--- src/rtl/square_complex_seq_pkg.sv ---
// Shared definitions for the time-multiplexed complex squarer: mode encodings,
// FSM state type and width derivation helpers.
package square_complex_seq_pkg;

    localparam logic MODE_SQUARE = 1'b0;
    localparam logic MODE_MAG2   = 1'b1;

    typedef enum logic [1:0] {
        StIdle,
        StBusy,
        StDone
    } state_e;

    function automatic int unsigned calc_ow(input int unsigned width);
        return 2 * width + 1;
    endfunction

    function automatic int unsigned calc_cw(input int unsigned nch);
        return (nch <= 1) ? 1 : $clog2(nch);
    endfunction

endpackage

--- src/rtl/square_complex_seq_if.sv ---
// Input-vector and result-vector valid/ready channels of the complex squarer.
interface square_complex_seq_if #(
    parameter int unsigned WIDTH = 8,
    parameter int unsigned NCH   = 4
);
    import square_complex_seq_pkg::*;

    localparam int unsigned OW = calc_ow(WIDTH);

    logic                 in_valid;
    logic                 in_ready;
    logic                 in_mode;
    logic [NCH*WIDTH-1:0] in_real;
    logic [NCH*WIDTH-1:0] in_imag;
    logic                 out_valid;
    logic                 out_ready;
    logic                 out_mode;
    logic [NCH*OW-1:0]    out_real;
    logic [NCH*OW-1:0]    out_imag;

    modport master (
        output in_valid, in_mode, in_real, in_imag, out_ready,
        input  in_ready, out_valid, out_mode, out_real, out_imag
    );

    modport slave (
        input  in_valid, in_mode, in_real, in_imag, out_ready,
        output in_ready, out_valid, out_mode, out_real, out_imag
    );

endinterface

--- src/rtl/square_complex_seq_complex_sq_stage.sv ---
// Shared multiplier pair: stage 1 registers re*re, im*im, re*im; the mode-selected
// sum/difference is presented combinationally and registered by the caller's output slot.
module complex_sq_stage
    import square_complex_seq_pkg::*;
#(
    parameter int unsigned WIDTH = 8
) (
    input  logic                               clk,
    input  logic                               rst,
    input  logic                               en_i,
    input  logic                               mode_i,
    input  logic signed [WIDTH-1:0]            re_i,
    input  logic signed [WIDTH-1:0]            im_i,
    output logic signed [calc_ow(WIDTH)-1:0]   res_re_o,
    output logic signed [calc_ow(WIDTH)-1:0]   res_im_o
);
    localparam int unsigned PW = 2 * WIDTH;
    localparam int unsigned OW = calc_ow(WIDTH);

    logic signed [PW-1:0] rr_q, ii_q, ri_q;
    logic signed [PW-1:0] rr_d, ii_d, ri_d;
    logic signed [OW-1:0] rr_x, ii_x, ri_x;

    always_comb begin
        rr_d = PW'(re_i) * PW'(re_i);
        ii_d = PW'(im_i) * PW'(im_i);
        ri_d = PW'(re_i) * PW'(im_i);
    end

    always_ff @(posedge clk) begin
        if (rst) begin
            rr_q <= '0;
            ii_q <= '0;
            ri_q <= '0;
        end else if (en_i) begin
            rr_q <= rr_d;
            ii_q <= ii_d;
            ri_q <= ri_d;
        end
    end

    always_comb begin
        rr_x = OW'(rr_q);
        ii_x = OW'(ii_q);
        ri_x = OW'(ri_q);
        if (mode_i == MODE_SQUARE) begin
            res_re_o = rr_x - ii_x;
            res_im_o = ri_x <<< 1;
        end else begin
            res_re_o = rr_x + ii_x;
            res_im_o = '0;
        end
    end

endmodule

--- src/rtl/square_complex_seq.sv ---
// Vector complex squarer: captures NCH samples, streams them through one multiplier
// pair, and holds the full result vector until the consumer takes it.
module square_complex_seq
    import square_complex_seq_pkg::*;
#(
    parameter int unsigned WIDTH = 8,
    parameter int unsigned NCH   = 4
) (
    input  logic                clk,
    input  logic                rst,
    square_complex_seq_if.slave bus
);
    localparam int unsigned   OW     = calc_ow(WIDTH);
    localparam int unsigned   CW     = calc_cw(NCH);
    localparam logic [CW-1:0] LastCh = CW'(NCH - 1);

    state_e               state_q, state_d;
    logic [CW-1:0]        k_q, k_d, wr_idx_q, wr_idx_d;
    logic                 issuing_q, issuing_d, s1_vld_q, s1_vld_d;
    logic                 mode_q, mode_d, out_mode_q, out_mode_d;
    logic [NCH*WIDTH-1:0] real_q, real_d, imag_q, imag_d;
    logic [NCH*OW-1:0]    out_real_q, out_real_d, out_imag_q, out_imag_d;
    logic                 issue_en;
    logic signed [WIDTH-1:0] ch_re, ch_im;
    logic signed [OW-1:0]    res_re, res_im;
    int unsigned          k_idx, wr_idx;

    assign k_idx  = 32'(k_q);
    assign wr_idx = 32'(wr_idx_q);
    assign ch_re  = real_q[k_idx*WIDTH +: WIDTH];
    assign ch_im  = imag_q[k_idx*WIDTH +: WIDTH];

    complex_sq_stage #(
        .WIDTH (WIDTH)
    ) u_stage (
        .clk      (clk),
        .rst      (rst),
        .en_i     (issue_en),
        .mode_i   (mode_q),
        .re_i     (ch_re),
        .im_i     (ch_im),
        .res_re_o (res_re),
        .res_im_o (res_im)
    );

    always_comb begin
        state_d    = state_q;
        k_d        = k_q;
        wr_idx_d   = wr_idx_q;
        issuing_d  = issuing_q;
        s1_vld_d   = 1'b0;
        mode_d     = mode_q;
        real_d     = real_q;
        imag_d     = imag_q;
        out_real_d = out_real_q;
        out_imag_d = out_imag_q;
        out_mode_d = out_mode_q;
        issue_en   = 1'b0;
        unique case (state_q)
            StIdle: begin
                if (bus.in_valid) begin
                    real_d    = bus.in_real;
                    imag_d    = bus.in_imag;
                    mode_d    = bus.in_mode;
                    k_d       = '0;
                    issuing_d = 1'b1;
                    state_d   = StBusy;
                end
            end
            StBusy: begin
                // Issue and write-back overlap: slot k is written while channel k+1 issues.
                if (issuing_q) begin
                    issue_en = 1'b1;
                    s1_vld_d = 1'b1;
                    wr_idx_d = k_q;
                    if (k_q == LastCh) issuing_d = 1'b0;
                    else               k_d = k_q + CW'(1);
                end
                if (s1_vld_q) begin
                    out_real_d[wr_idx*OW +: OW] = res_re;
                    out_imag_d[wr_idx*OW +: OW] = res_im;
                    if (wr_idx_q == LastCh) begin
                        out_mode_d = mode_q;
                        state_d    = StDone;
                    end
                end
            end
            StDone: begin
                if (bus.out_ready) state_d = StIdle;
            end
            default: state_d = StIdle;
        endcase
    end

    always_ff @(posedge clk) begin
        if (rst) begin
            state_q    <= StIdle;
            k_q        <= '0;
            wr_idx_q   <= '0;
            issuing_q  <= 1'b0;
            s1_vld_q   <= 1'b0;
            mode_q     <= 1'b0;
            real_q     <= '0;
            imag_q     <= '0;
            out_real_q <= '0;
            out_imag_q <= '0;
            out_mode_q <= 1'b0;
        end else begin
            state_q    <= state_d;
            k_q        <= k_d;
            wr_idx_q   <= wr_idx_d;
            issuing_q  <= issuing_d;
            s1_vld_q   <= s1_vld_d;
            mode_q     <= mode_d;
            real_q     <= real_d;
            imag_q     <= imag_d;
            out_real_q <= out_real_d;
            out_imag_q <= out_imag_d;
            out_mode_q <= out_mode_d;
        end
    end

    assign bus.in_ready  = (state_q == StIdle);
    assign bus.out_valid = (state_q == StDone);
    assign bus.out_mode  = out_mode_q;
    assign bus.out_real  = out_real_q;
    assign bus.out_imag  = out_imag_q;

endmodule
--- src/flat_wrapper.sv ---
// flat-port wrapper written by rule: the top's interface ports become plain ports
module square_complex_seq_flat import square_complex_seq_pkg::*;
#(
    parameter int unsigned WIDTH = 8,
    parameter int unsigned NCH   = 4
)
  (clk, rst, bus_in_valid, bus_in_mode, bus_in_real, bus_in_imag, bus_out_ready, bus_in_ready, bus_out_valid, bus_out_mode, bus_out_real, bus_out_imag);
  square_complex_seq_if #(.WIDTH(WIDTH), .NCH(NCH)) bus_i ();
  input  logic clk;
  input  logic rst;
  input wire logic [$bits(bus_i.in_valid)-1:0] bus_in_valid;
  input wire logic [$bits(bus_i.in_mode)-1:0] bus_in_mode;
  input wire logic [$bits(bus_i.in_real)-1:0] bus_in_real;
  input wire logic [$bits(bus_i.in_imag)-1:0] bus_in_imag;
  input wire logic [$bits(bus_i.out_ready)-1:0] bus_out_ready;
  output wire logic [$bits(bus_i.in_ready)-1:0] bus_in_ready;
  output wire logic [$bits(bus_i.out_valid)-1:0] bus_out_valid;
  output wire logic [$bits(bus_i.out_mode)-1:0] bus_out_mode;
  output wire logic [$bits(bus_i.out_real)-1:0] bus_out_real;
  output wire logic [$bits(bus_i.out_imag)-1:0] bus_out_imag;
  assign bus_i.in_valid = bus_in_valid;
  assign bus_i.in_mode = bus_in_mode;
  assign bus_i.in_real = bus_in_real;
  assign bus_i.in_imag = bus_in_imag;
  assign bus_i.out_ready = bus_out_ready;
  assign bus_in_ready = bus_i.in_ready;
  assign bus_out_valid = bus_i.out_valid;
  assign bus_out_mode = bus_i.out_mode;
  assign bus_out_real = bus_i.out_real;
  assign bus_out_imag = bus_i.out_imag;
  square_complex_seq #(.WIDTH(WIDTH), .NCH(NCH)) u_core (.clk(clk), .rst(rst), .bus(bus_i));
endmodule
--- config.mk ---
export PLATFORM = asap7
export DESIGN_NAME = square_complex_seq_flat
export DESIGN_NICKNAME = d
export VERILOG_FILES = /design/src/rtl/square_complex_seq_pkg.sv /design/src/rtl/square_complex_seq_if.sv /design/src/rtl/square_complex_seq_complex_sq_stage.sv /design/src/rtl/square_complex_seq.sv /design/src/flat_wrapper.sv
export SDC_FILE = /design/constraint.sdc
export NUM_CORES = 1
export LEC_CHECK = 0
export BUFFER_PORTS_ARGS = -buffer_cell BUFx4_ASAP7_75t_R
export CAP_MARGIN = 40
export CORE_MARGIN = 1
export CORE_UTILIZATION = 40
export CORNER = TC
export DETAILED_ROUTE_END_ITERATION = 12
export PLACE_DENSITY_LB_ADDON = 0.05
export SYNTH_ARGS = -nofsm -noshare
export SYNTH_HDL_FRONTEND = slang
export SYNTH_SLANG_ARGS = --single-unit
--- constraint.sdc ---
# times in ps, capacitances in fF
create_clock -name clk -period 1114 [get_ports clk]
set_input_delay 0 -clock clk [delete_from_list [all_inputs] [get_ports clk]]
set_output_delay 0 -clock clk [all_outputs]
set_load 0.5 [all_outputs]
# Word level (Yosys, flattened, before mapping)
# Index checks and enable logic that the tools add are counted.
# totals
input_bits	69
word_cells	65
reg_bits	258
# op_classes
n_reduce_logical	9
n_addsub	4
muxes	19
shift	5
mul	4
eq_ne	10
# op_table
op	count
$bwmux 68	2
$shiftx 17x34->68	2
$shift 17x34->68 const A	1
$shiftx 32x6->8	2
$mul 8x8->16	3
$mux 17	2
$neg 32->34	1
$add 16x16->17	1
$sub 16x16->17	1
$mux 2	7
$reduce_and 2->1	4
$reduce_and 4->1	2
$mul 2x5->7 const B	1
$eq 2x2->1 const B	3
$ne 2x1->1 const B	3
$ne 2x2->1 const B	3
$pmux 2 s3	1
$mux 1	5
$pmux 2 s2	1
$reduce_and 3->1	1
$add 2x1->2 const B	1
$eq 2x1->1 const B	1
$logic_not 2->1	1
$pmux 1 s2	1
$reduce_bool 2->1	1

# Depth between registers and ports, before layout
# Gate-level depths: netlist (run 1).
# logic_depth
depth_word	4
depth_mapped	26

# By module
# Synthesis (run 1) repeated with hierarchy kept, for this count alone.
# hier_totals
hier_cells	2075
area_unflattened_um2	257.075
# by_module_without_submodules
mod	cells_per_inst	area_per_inst_um2	instances	seq_area_each_um2
square_complex_seq	1017	131.818	1	61.236
complex_sq_stage	1058	125.257	1	12.830

# Worst setup path before layout (run 1)
# OpenSTA, ideal clock, no wires.
# synth_path
path_type	flip-flop to flip-flop
from	reg u_core.k_q[0]
to	reg u_core.u_stage.ri_q[15]
period_less_slack_ps	850.3
t_required_ps	1107.7
setup_slack_ps	263.7
path_buffers	5
setup_time_ps	6.3
stages_incl_launch_ff	27
arrival_time_ps	844.0
cell_sequence	DFFHQNx1 BUFx6f BUFx6f BUFx3 NAND2x1 OA211x2 AO21x1 BUFx2 BUFx2 NAND2x1 XNOR2x2 FAx1 XOR2x2 FAx1 INVx1 FAx1 INVx1 FAx1 MAJx2 MAJx2 MAJx2 MAJx2 MAJx2 MAJx2 MAJx2 AO21x1 AO32x1
# synth_between
elab_chain_len	2
# synth_rtl
item	line_no	source
start, declared	square_complex_seq.sv:18	logic [CW-1:0] k_q, k_d, wr_idx_q, wr_idx_d;
start signal, assigned	square_complex_seq.sv:110	k_q <= k_d;
$shiftx 32x6->8 (on tied branches)	square_complex_seq.sv:30, square_complex_seq.sv:31	
$mul 8x8->16 *	square_complex_seq_complex_sq_stage.sv:27	ri_d = PW'(re_i) * PW'(im_i);
end signal, assigned	square_complex_seq_complex_sq_stage.sv:38	ri_q <= ri_d;
end, declared	square_complex_seq_complex_sq_stage.sv:20	logic signed [PW-1:0] rr_q, ii_q, ri_q;
# Mark *: on every way between the ends. The rest lies on a longest branch, timed or not.
# A chain may end at the register's enable or synchronous reset.

# Final worst setup path (run 1)
# layout_path
from	reg u_core.k_q[1]
to	reg u_core.u_stage.ri_q[15]
# The elaborated chain is that of the path after synthesis.

==> flow_metrics.env, run 1 <==
export IMPL_worstSetupStartpointType="flip-flop"
export IMPL_drive_gt1_share_pct=52.04
export IMPL_clk_latency_ps=91
export IMPL_setup_tns_ps=0
export IMPL_clock_sinks=250
export IMPL_fin_crit_sh_pct=88.90
export IMPL_ios=208
export IMPL_hold_slack_ps=3.449
export IMPL_finalInstanceArea_um2=296.6
export IMPL_max_freq_mhz=1010
export IMPL_finalClockSkew_ps=10.30
export IMPL_vias=18280
export IMPL_drv_slew=0
export IMPL_syn_avg_cell_area_um2=0.1255
export IMPL_max_cap_viol_count=0
export IMPL_grt_overflow=0
export IMPL_num_antenna_cells=0
export IMPL_leakage_nw=297.8
export IMPL_synth_flop_cell="DFFHQNx1"
export IMPL_synth_warnings=1
export IMPL_rsz0062_at_grt="no"
export IMPL_viasPerCell=7.007
export IMPL_finalWirelength_um=6130
export IMPL_yosysTopAreaCell="DFFHQNx1"
export IMPL_comb_power_share_pct=38.3
export IMPL_status="complete, no violations"
export IMPL_worstPathMaxFanout=28
export IMPL_dpl_cell_count=2324
export IMPL_post_cts_repair_setup_buffers=0
export IMPL_start_util_pct=40.55
export IMPL_initialDrtViolationCount=551
export IMPL_finalSetupViolCount=0
export IMPL_p_sw_share_pct=33.81
export IMPL_ant_nets=0
export IMPL_synth_cells=2016
export IMPL_clock_path_buffers=3
export IMPL_critPathMaxStageDelay_ps=93
export IMPL_path_clk_slew_ps=21
export IMPL_worst_slew_pin_slew_ps=305.2
export IMPL_async_flop_share_pct=0
export IMPL_fp_dieW_um=27.15
export IMPL_synth_area_leaders="DFFHQNx1, OA211x2, XNOR2x2"
export IMPL_num_rows=92
export IMPL_syn_to_final_growth_pct=17.26
export IMPL_finalHoldViolCount=0
export IMPL_power_internal_mw=0.5452
export IMPL_worst_slack_ps=123.7
export IMPL_cp_num_buf_inv=5
export IMPL_max_slew_margin_rel_pct=4.619
export IMPL_cts_root_buf="BUFx8"
export IMPL_critPathCaptureType="flip-flop"
export IMPL_grt_pass1_wl_um=9418
export IMPL_ys_seq_area_share_pct=28.82
export IMPL_path_cells="BUFx3 > INVx1 > OA211x2 > AO21x1 > NAND2x1 > NOR2x1 > FAx1 > INVx1 > FAx1 > INVx1 > FAx1 > INVx1 > FAx1 > MAJx2 > MAJx2 > MAJx2 > MAJx2 > MAJx2 > MAJx2 > MAJx2 > AO21x1 > AO32x1"
export IMPL_critical_path_top_delay_family="adder cells"
export IMPL_grt_use_total_pct=9.899
export IMPL_ys_ff_latch=250
export IMPL_htreeDepth=1
export IMPL_worst_endpoint_required_ps=1198
export IMPL_fill_cells=3280
export IMPL_dieHeight_um=27.15
export IMPL_finalNonFillerCells=2608
export IMPL_power_clock_fraction_pct=26.8
export IMPL_hold_class="in -> reg"
export IMPL_gp_congestion=0.5559
export IMPL_dr_pass1_iters=4
export IMPL_numPortBuffers=203
export IMPL_yosysTopAreaCellShare_pct=28.82
export IMPL_post_place_ws_ps=131.3
export IMPL_path_class="reg -> reg"
export IMPL_drc=0
export IMPL_hpwl_um=4475
export IMPL_cp_data_arrival_time_ps=1074
export IMPL_cpMostUsedCell="MAJx2"
export IMPL_ir_drop_mv=1.143
export IMPL_power_switching_mw=0.2786
export IMPL_cp_slowest_cell="AO21x1"
export IMPL_grt_pass1_vias=17180
export IMPL_total_power_mw=0.8241
export IMPL_grt_max_degree=143
export IMPL_tritoncts="done"
export IMPL_power_density_mw_per_mm2=2778
export IMPL_final_core_util_pct=47.55
export IMPL_synth_distinct_cells=46
export IMPL_period_minus_slack_ps=990.3
export IMPL_die_area_um2=736.9
export IMPL_pwr_share_seq_pct=34.9
export IMPL_wl_per_cell_um=2.350
export IMPL_core_region_area_um2=623.7
export IMPL_fin_nets=2519
export IMPL_synthesis_area_um2=252.9
export IMPL_post_dp_cell_area_um2=270.6
export IMPL_numCtsBuffers=17
==> worst register-to-register path: stages, from the launching register on <==
cell,delay (ps)
DFFHQNx1,51
BUFx3,42
INVx1,77
OA211x2,73
AO21x1,93
NAND2x1,88
NOR2x1,34
FAx1,46
INVx1,20
FAx1,39
INVx1,17
FAx1,75
INVx1,27
FAx1,33
MAJx2,36
MAJx2,32
MAJx2,30
MAJx2,32
MAJx2,30
MAJx2,31
MAJx2,29
AO21x1,22
AO32x1,28
==> flip-flops by register name, indices dropped and copies added, names as in the netlist <==
register             count
u_core.bus.out_imag     64
u_core.bus.out_mode      1
u_core.bus.out_real     68
u_core.imag_q           32
u_core.issuing_q         1
u_core.k_q               2
u_core.mode_q            1
u_core.real_q           32
u_core.s1_vld_q          1
u_core.state_q           2
u_core.u_stage.ii_q     14
u_core.u_stage.ri_q     16
u_core.u_stage.rr_q     14
u_core.wr_idx_q          2
==> power groups by stage <==
stage	clock network, mW	logic, mW	registers, mW
after floorplan	0	0.271	0.294
after global placement	0	0.299	0.296
after detailed placement	0	0.300	0.296
after CTS	0.224	0.317	0.288
after global routing	0.233	0.332	0.287
final	0.221	0.316	0.287
==> path summary, 6_finish.rpt <==
kind	endpoint	slack [ps]	cells after the start	from
worst max register to register	u_core.u_stage.ri_q[15]	124	22	u_core.k_q[1]
worst max-delay path	u_core.u_stage.ri_q[15]	124	22	u_core.k_q[1]
worst min-delay path	u_core.imag_q[30]	3	5	bus_in_imag[30]
worst min register to register	u_core.u_stage.ri_q[4]	53	1	u_core.u_stage.ri_q[4]
==> cell usage after synthesis, types with 8 or more instances <==
master,n
AND2x2,110
AND3x1,31
AND4x1,11
AO211x2,11
AO21x1,53
AO221x1,11
AO22x1,11
AO32x1,14
AOI211x1,10
AOI21x1,14
BUFx2,126
BUFx6f,10
DFFHQNx1,250
FAx1,83
INVx1,300
MAJx2,58
NAND2x1,196
NOR2x1,54
OA211x2,236
OA21x2,29
OAI21x1,22
OAI22x1,17
OR2x2,119
OR3x1,38
OR4x1,8
XNOR2x2,117
XOR2x2,32
==> cell usage in the layout, fill, tap and decap left out, drive strengths merged, types with 54 or more instances in the layout <==
| cell | n |
|---|---|
| FA | 83 |
| INV | 301 |
| XNOR2 | 122 |
| OA211 | 236 |
| MAJ | 58 |
| NAND2 | 197 |
| DFFHQN | 250 |
| AND2 | 111 |
| OR2 | 119 |
| BUF | 498 |
| NOR2 | 54 |
==> final cells by class <==
cell class	count	area, µm²	area share, %
multi-input cells	1320	155.4	52.38
flip-flops and latches	250	72.91	24.58
repair buffers	474	40.82	13.76
inverters	300	13.18	4.444
well taps	231	6.736	2.271
clock buffers	24	5.832	1.966
clock inverters	5	1.575	0.5309
tie cells	4	0.1750	0.05899
==> routing by layer <==
layer	vias to the layer above	GRT usage, %	wire (µm)
M1	7123	-	-
M2	10320	23.67	2578
M3	697	20.71	3052
M4	134	1.774	343
M5	0	1.750	155
M6	0	0	0
M7	-	0	0
==> what timing repair did <==
action                                 in CTS  in global routing
hold buffers                              252                  3
resized for setup                           0                  0
endpoints found under the hold margin      76                  3
==> cells by family after synthesis <==
logic type,count (synthesis),synth area share (%)
AOI/OAI and AO/OA,446,21.46
xor gates and xnor gates,154,9.793
adders and majority gates,141,9.707
buffers and inverters,445,9.741
DFF,250,28.82
other,1,0.01729
and+or+nand+nor,579,20.46
(Power assumes the default switching activity.)
==> run 2, diff against run 1 <==
--- a/config.mk
+++ b/config.mk
@@ -12,6 +12,7 @@
 export CORNER = TC
 export DETAILED_ROUTE_END_ITERATION = 12
 export PLACE_DENSITY_LB_ADDON = 0.05
+export RECOVER_POWER = 100
 export SYNTH_ARGS = -nofsm -noshare
 export SYNTH_HDL_FRONTEND = slang
 export SYNTH_SLANG_ARGS = --single-unit
==> constraint.sdc (replaced) <==
# times in ps, capacitances in fF
create_clock -name clk -period 1114 [get_ports clk]
set_input_delay 0 -clock clk [delete_from_list [all_inputs] [get_ports clk]]
set_output_delay 0 -clock clk [all_outputs]
set_load 2 [all_outputs]
==> flow_metrics.env, run 2 (synthesized netlist as in run 1, its figures left out) <==
export IMPL_period_minus_slack_ps=1014
export IMPL_drc=0
export IMPL_initialDrtViolationCount=516
export IMPL_finalSetupViolCount=0
export IMPL_whs_path_depth=5
export IMPL_cp_slowest_cell="AO21x1"
export IMPL_grt_pass1_vias=17180
export IMPL_path_class="reg -> reg"
export IMPL_fin_crit_sh_pct=91.00
export IMPL_ant_nets=0
export IMPL_grtUsagem4_pct=1.774
export IMPL_finalWirelength_um=6139
export IMPL_clock_path_buffers=3
export IMPL_r2r_cells=22
export IMPL_num_antenna_cells=0
export IMPL_m3_usage_pct=20.71
export IMPL_reg2reg_to="u_core.u_stage.ri_q[15]"
export IMPL_ios=208
export IMPL_num_rows=92
export IMPL_status="complete, but fails checks"
export IMPL_grt_pass1_wl_um=9418
export IMPL_dr_pass1_iters=4
export IMPL_dieHeight_um=27.15
export IMPL_cp_data_arrival_time_ps=1097
export IMPL_largest_reg_flops=68
export IMPL_grt_use_total_pct=9.899
export IMPL_numPortBuffers=203
export IMPL_final_common_cell="INVx1"
export IMPL_regToRegStartpoint="u_core.k_q[1]"
export IMPL_die_area_um2=736.9
export IMPL_leakage_nw=297.0
export IMPL_tritoncts="done"
export IMPL_grt_overflow=0
export IMPL_hold_class="in -> reg"
export IMPL_drive_gt1_share_pct=51.96
export IMPL_vias=18230
export IMPL_fin_nets=2519
export IMPL_ff2ff_setup_slack_ps=100
export IMPL_cpMostUsedCell="MAJx2"
export IMPL_grt_max_degree=143
export IMPL_path_clk_slew_ps=21
export IMPL_worstPathMaxFanout=28
export IMPL_final_core_util_pct=47.51
export IMPL_clock_sinks=250
export IMPL_busiest_layer="M2"
export IMPL_violations="max-capacitance violations, max-slew violations"
export IMPL_clk_latency_ps=91
export IMPL_rsz0062_at_grt="no"
export IMPL_core_region_area_um2=623.7
export IMPL_power_density_mw_per_mm2=2787
export IMPL_ir_drop_mv=1.151
export IMPL_numCtsBuffers=17
export IMPL_gp_congestion=0.5559
export IMPL_worstSetupStartpointType="flip-flop"
export IMPL_viasPerCell=6.989
export IMPL_setup_tns_ps=0
export IMPL_post_cts_repair_setup_buffers=0
export IMPL_critPathMaxStageDelay_ps=93
export IMPL_critical_path_top_delay_family="adder cells"
export IMPL_max_cap_viol_count=1
export IMPL_path_cells="BUFx2 > INVx1 > OA211x2 > AO21x1 > NAND2x1 > NOR2x1 > FAx1 > INVx1 > FAx1 > INVx1 > FAx1 > INVx1 > FAx1 > MAJx2 > MAJx2 > MAJx2 > MAJx2 > MAJx2 > MAJx2 > MAJx2 > AO21x1 > AO32x1"
export IMPL_finalHoldViolCount=0
export IMPL_hp_start="bus_in_imag[30]"
export IMPL_start_util_pct=40.55
export IMPL_wl_per_cell_um=2.354
export IMPL_fp_dieW_um=27.15
export IMPL_max_slew_margin_rel_pct=-70.58
export IMPL_final_cell_mix="INVx1, BUFx2, DFFHQNx1"
export IMPL_grt_use_m2_pct=23.67
export IMPL_finalClockSkew_ps=10.28
export IMPL_worst_endpoint_required_ps=1197
export IMPL_min_to="u_core.imag_q[30]"
export IMPL_max_freq_mhz=986.5
export IMPL_syn_to_final_growth_pct=17.16
export IMPL_htreeDepth=1
export IMPL_cts_resized=0
export IMPL_drv_slew=159
export IMPL_cp_num_buf_inv=5
export IMPL_worst_slew_pin_slew_ps=545.8
export IMPL_cts_root_buf="BUFx8"
export IMPL_hpwl_um=4475
export IMPL_critPathCaptureType="flip-flop"
## run 2: where the power goes
part | total (mW) | leakage, nW | internal (mW) | switching [mW]
clock network | 0.221 | 10.1 | 0.113 | 0.108
registers | 0.287 | 55.3 | 0.279 | 0.00861
logic | 0.317 | 232 | 0.155 | 0.162
total | 0.826 | 297 | 0.546 | 0.279
## run 2: worst min-delay path, stage by stage
cell     delay, ps
BUFx2           13
BUFx4           21
BUFx2           17
OR2x2           19
OA211x2         23
## run 2: routing by layer
metal	vias up	share of wire, %	wire length (µm)
M3	697	50	3065
M7	-	0	0
M1	7123	-	-
M2	10270	42	2575
M6	0	0	0
M5	0	2.5	153
M4	134	5.6	344
## run 2: per-stage QoR
stage               std cells  setup slack (ps)  hold slack [ps]  area (µm²)  power, mW
finish                   2608             100.3            3.170       296.4     0.8260
global route             2608             57.98            2.053       296.4     0.8533
CTS                      2605             122.8          0.06035       296.4     0.8296
detailed placement       2324             131.3            36.41       270.6     0.5970
global placement         2324             141.8            34.80       270.6     0.5958
floorplan                2019             263.7            15.32       253.1     0.5652
## run 2: layout make-up
class	count	area, µm²
Fill cell	3286	327.4
Multi-Input combinational cell	1320	155.4
Sequential cell	250	72.91
Timing Repair Buffer	474	40.61
Inverter	300	13.17
Tap cell	231	6.736
Clock buffer	24	5.832
Clock inverter	5	1.575
Tie cell	4	0.1750
## run 2: timing repair
action,CTS,global route
hold buffers,252,3
hold endpoints to repair,76,3
setup endpoints to repair,0,0
## run 2: worst max-delay path by stage
stage | from | end | slack (ps) | cells past startpoint
floorplan | u_core.k_q[0] | u_core.u_stage.ri_q[15] | 264 | 26
global placement | u_core.k_q[1] | u_core.u_stage.ri_q[15] | 142 | 22
detailed placement | u_core.k_q[1] | u_core.u_stage.ri_q[15] | 131 | 22
CTS | u_core.k_q[1] | u_core.u_stage.ri_q[15] | 123 | 22
global route | u_core.k_q[1] | u_core.u_stage.ri_q[15] | 58 | 22
finish | u_core.k_q[1] | u_core.u_stage.ri_q[15] | 100 | 22
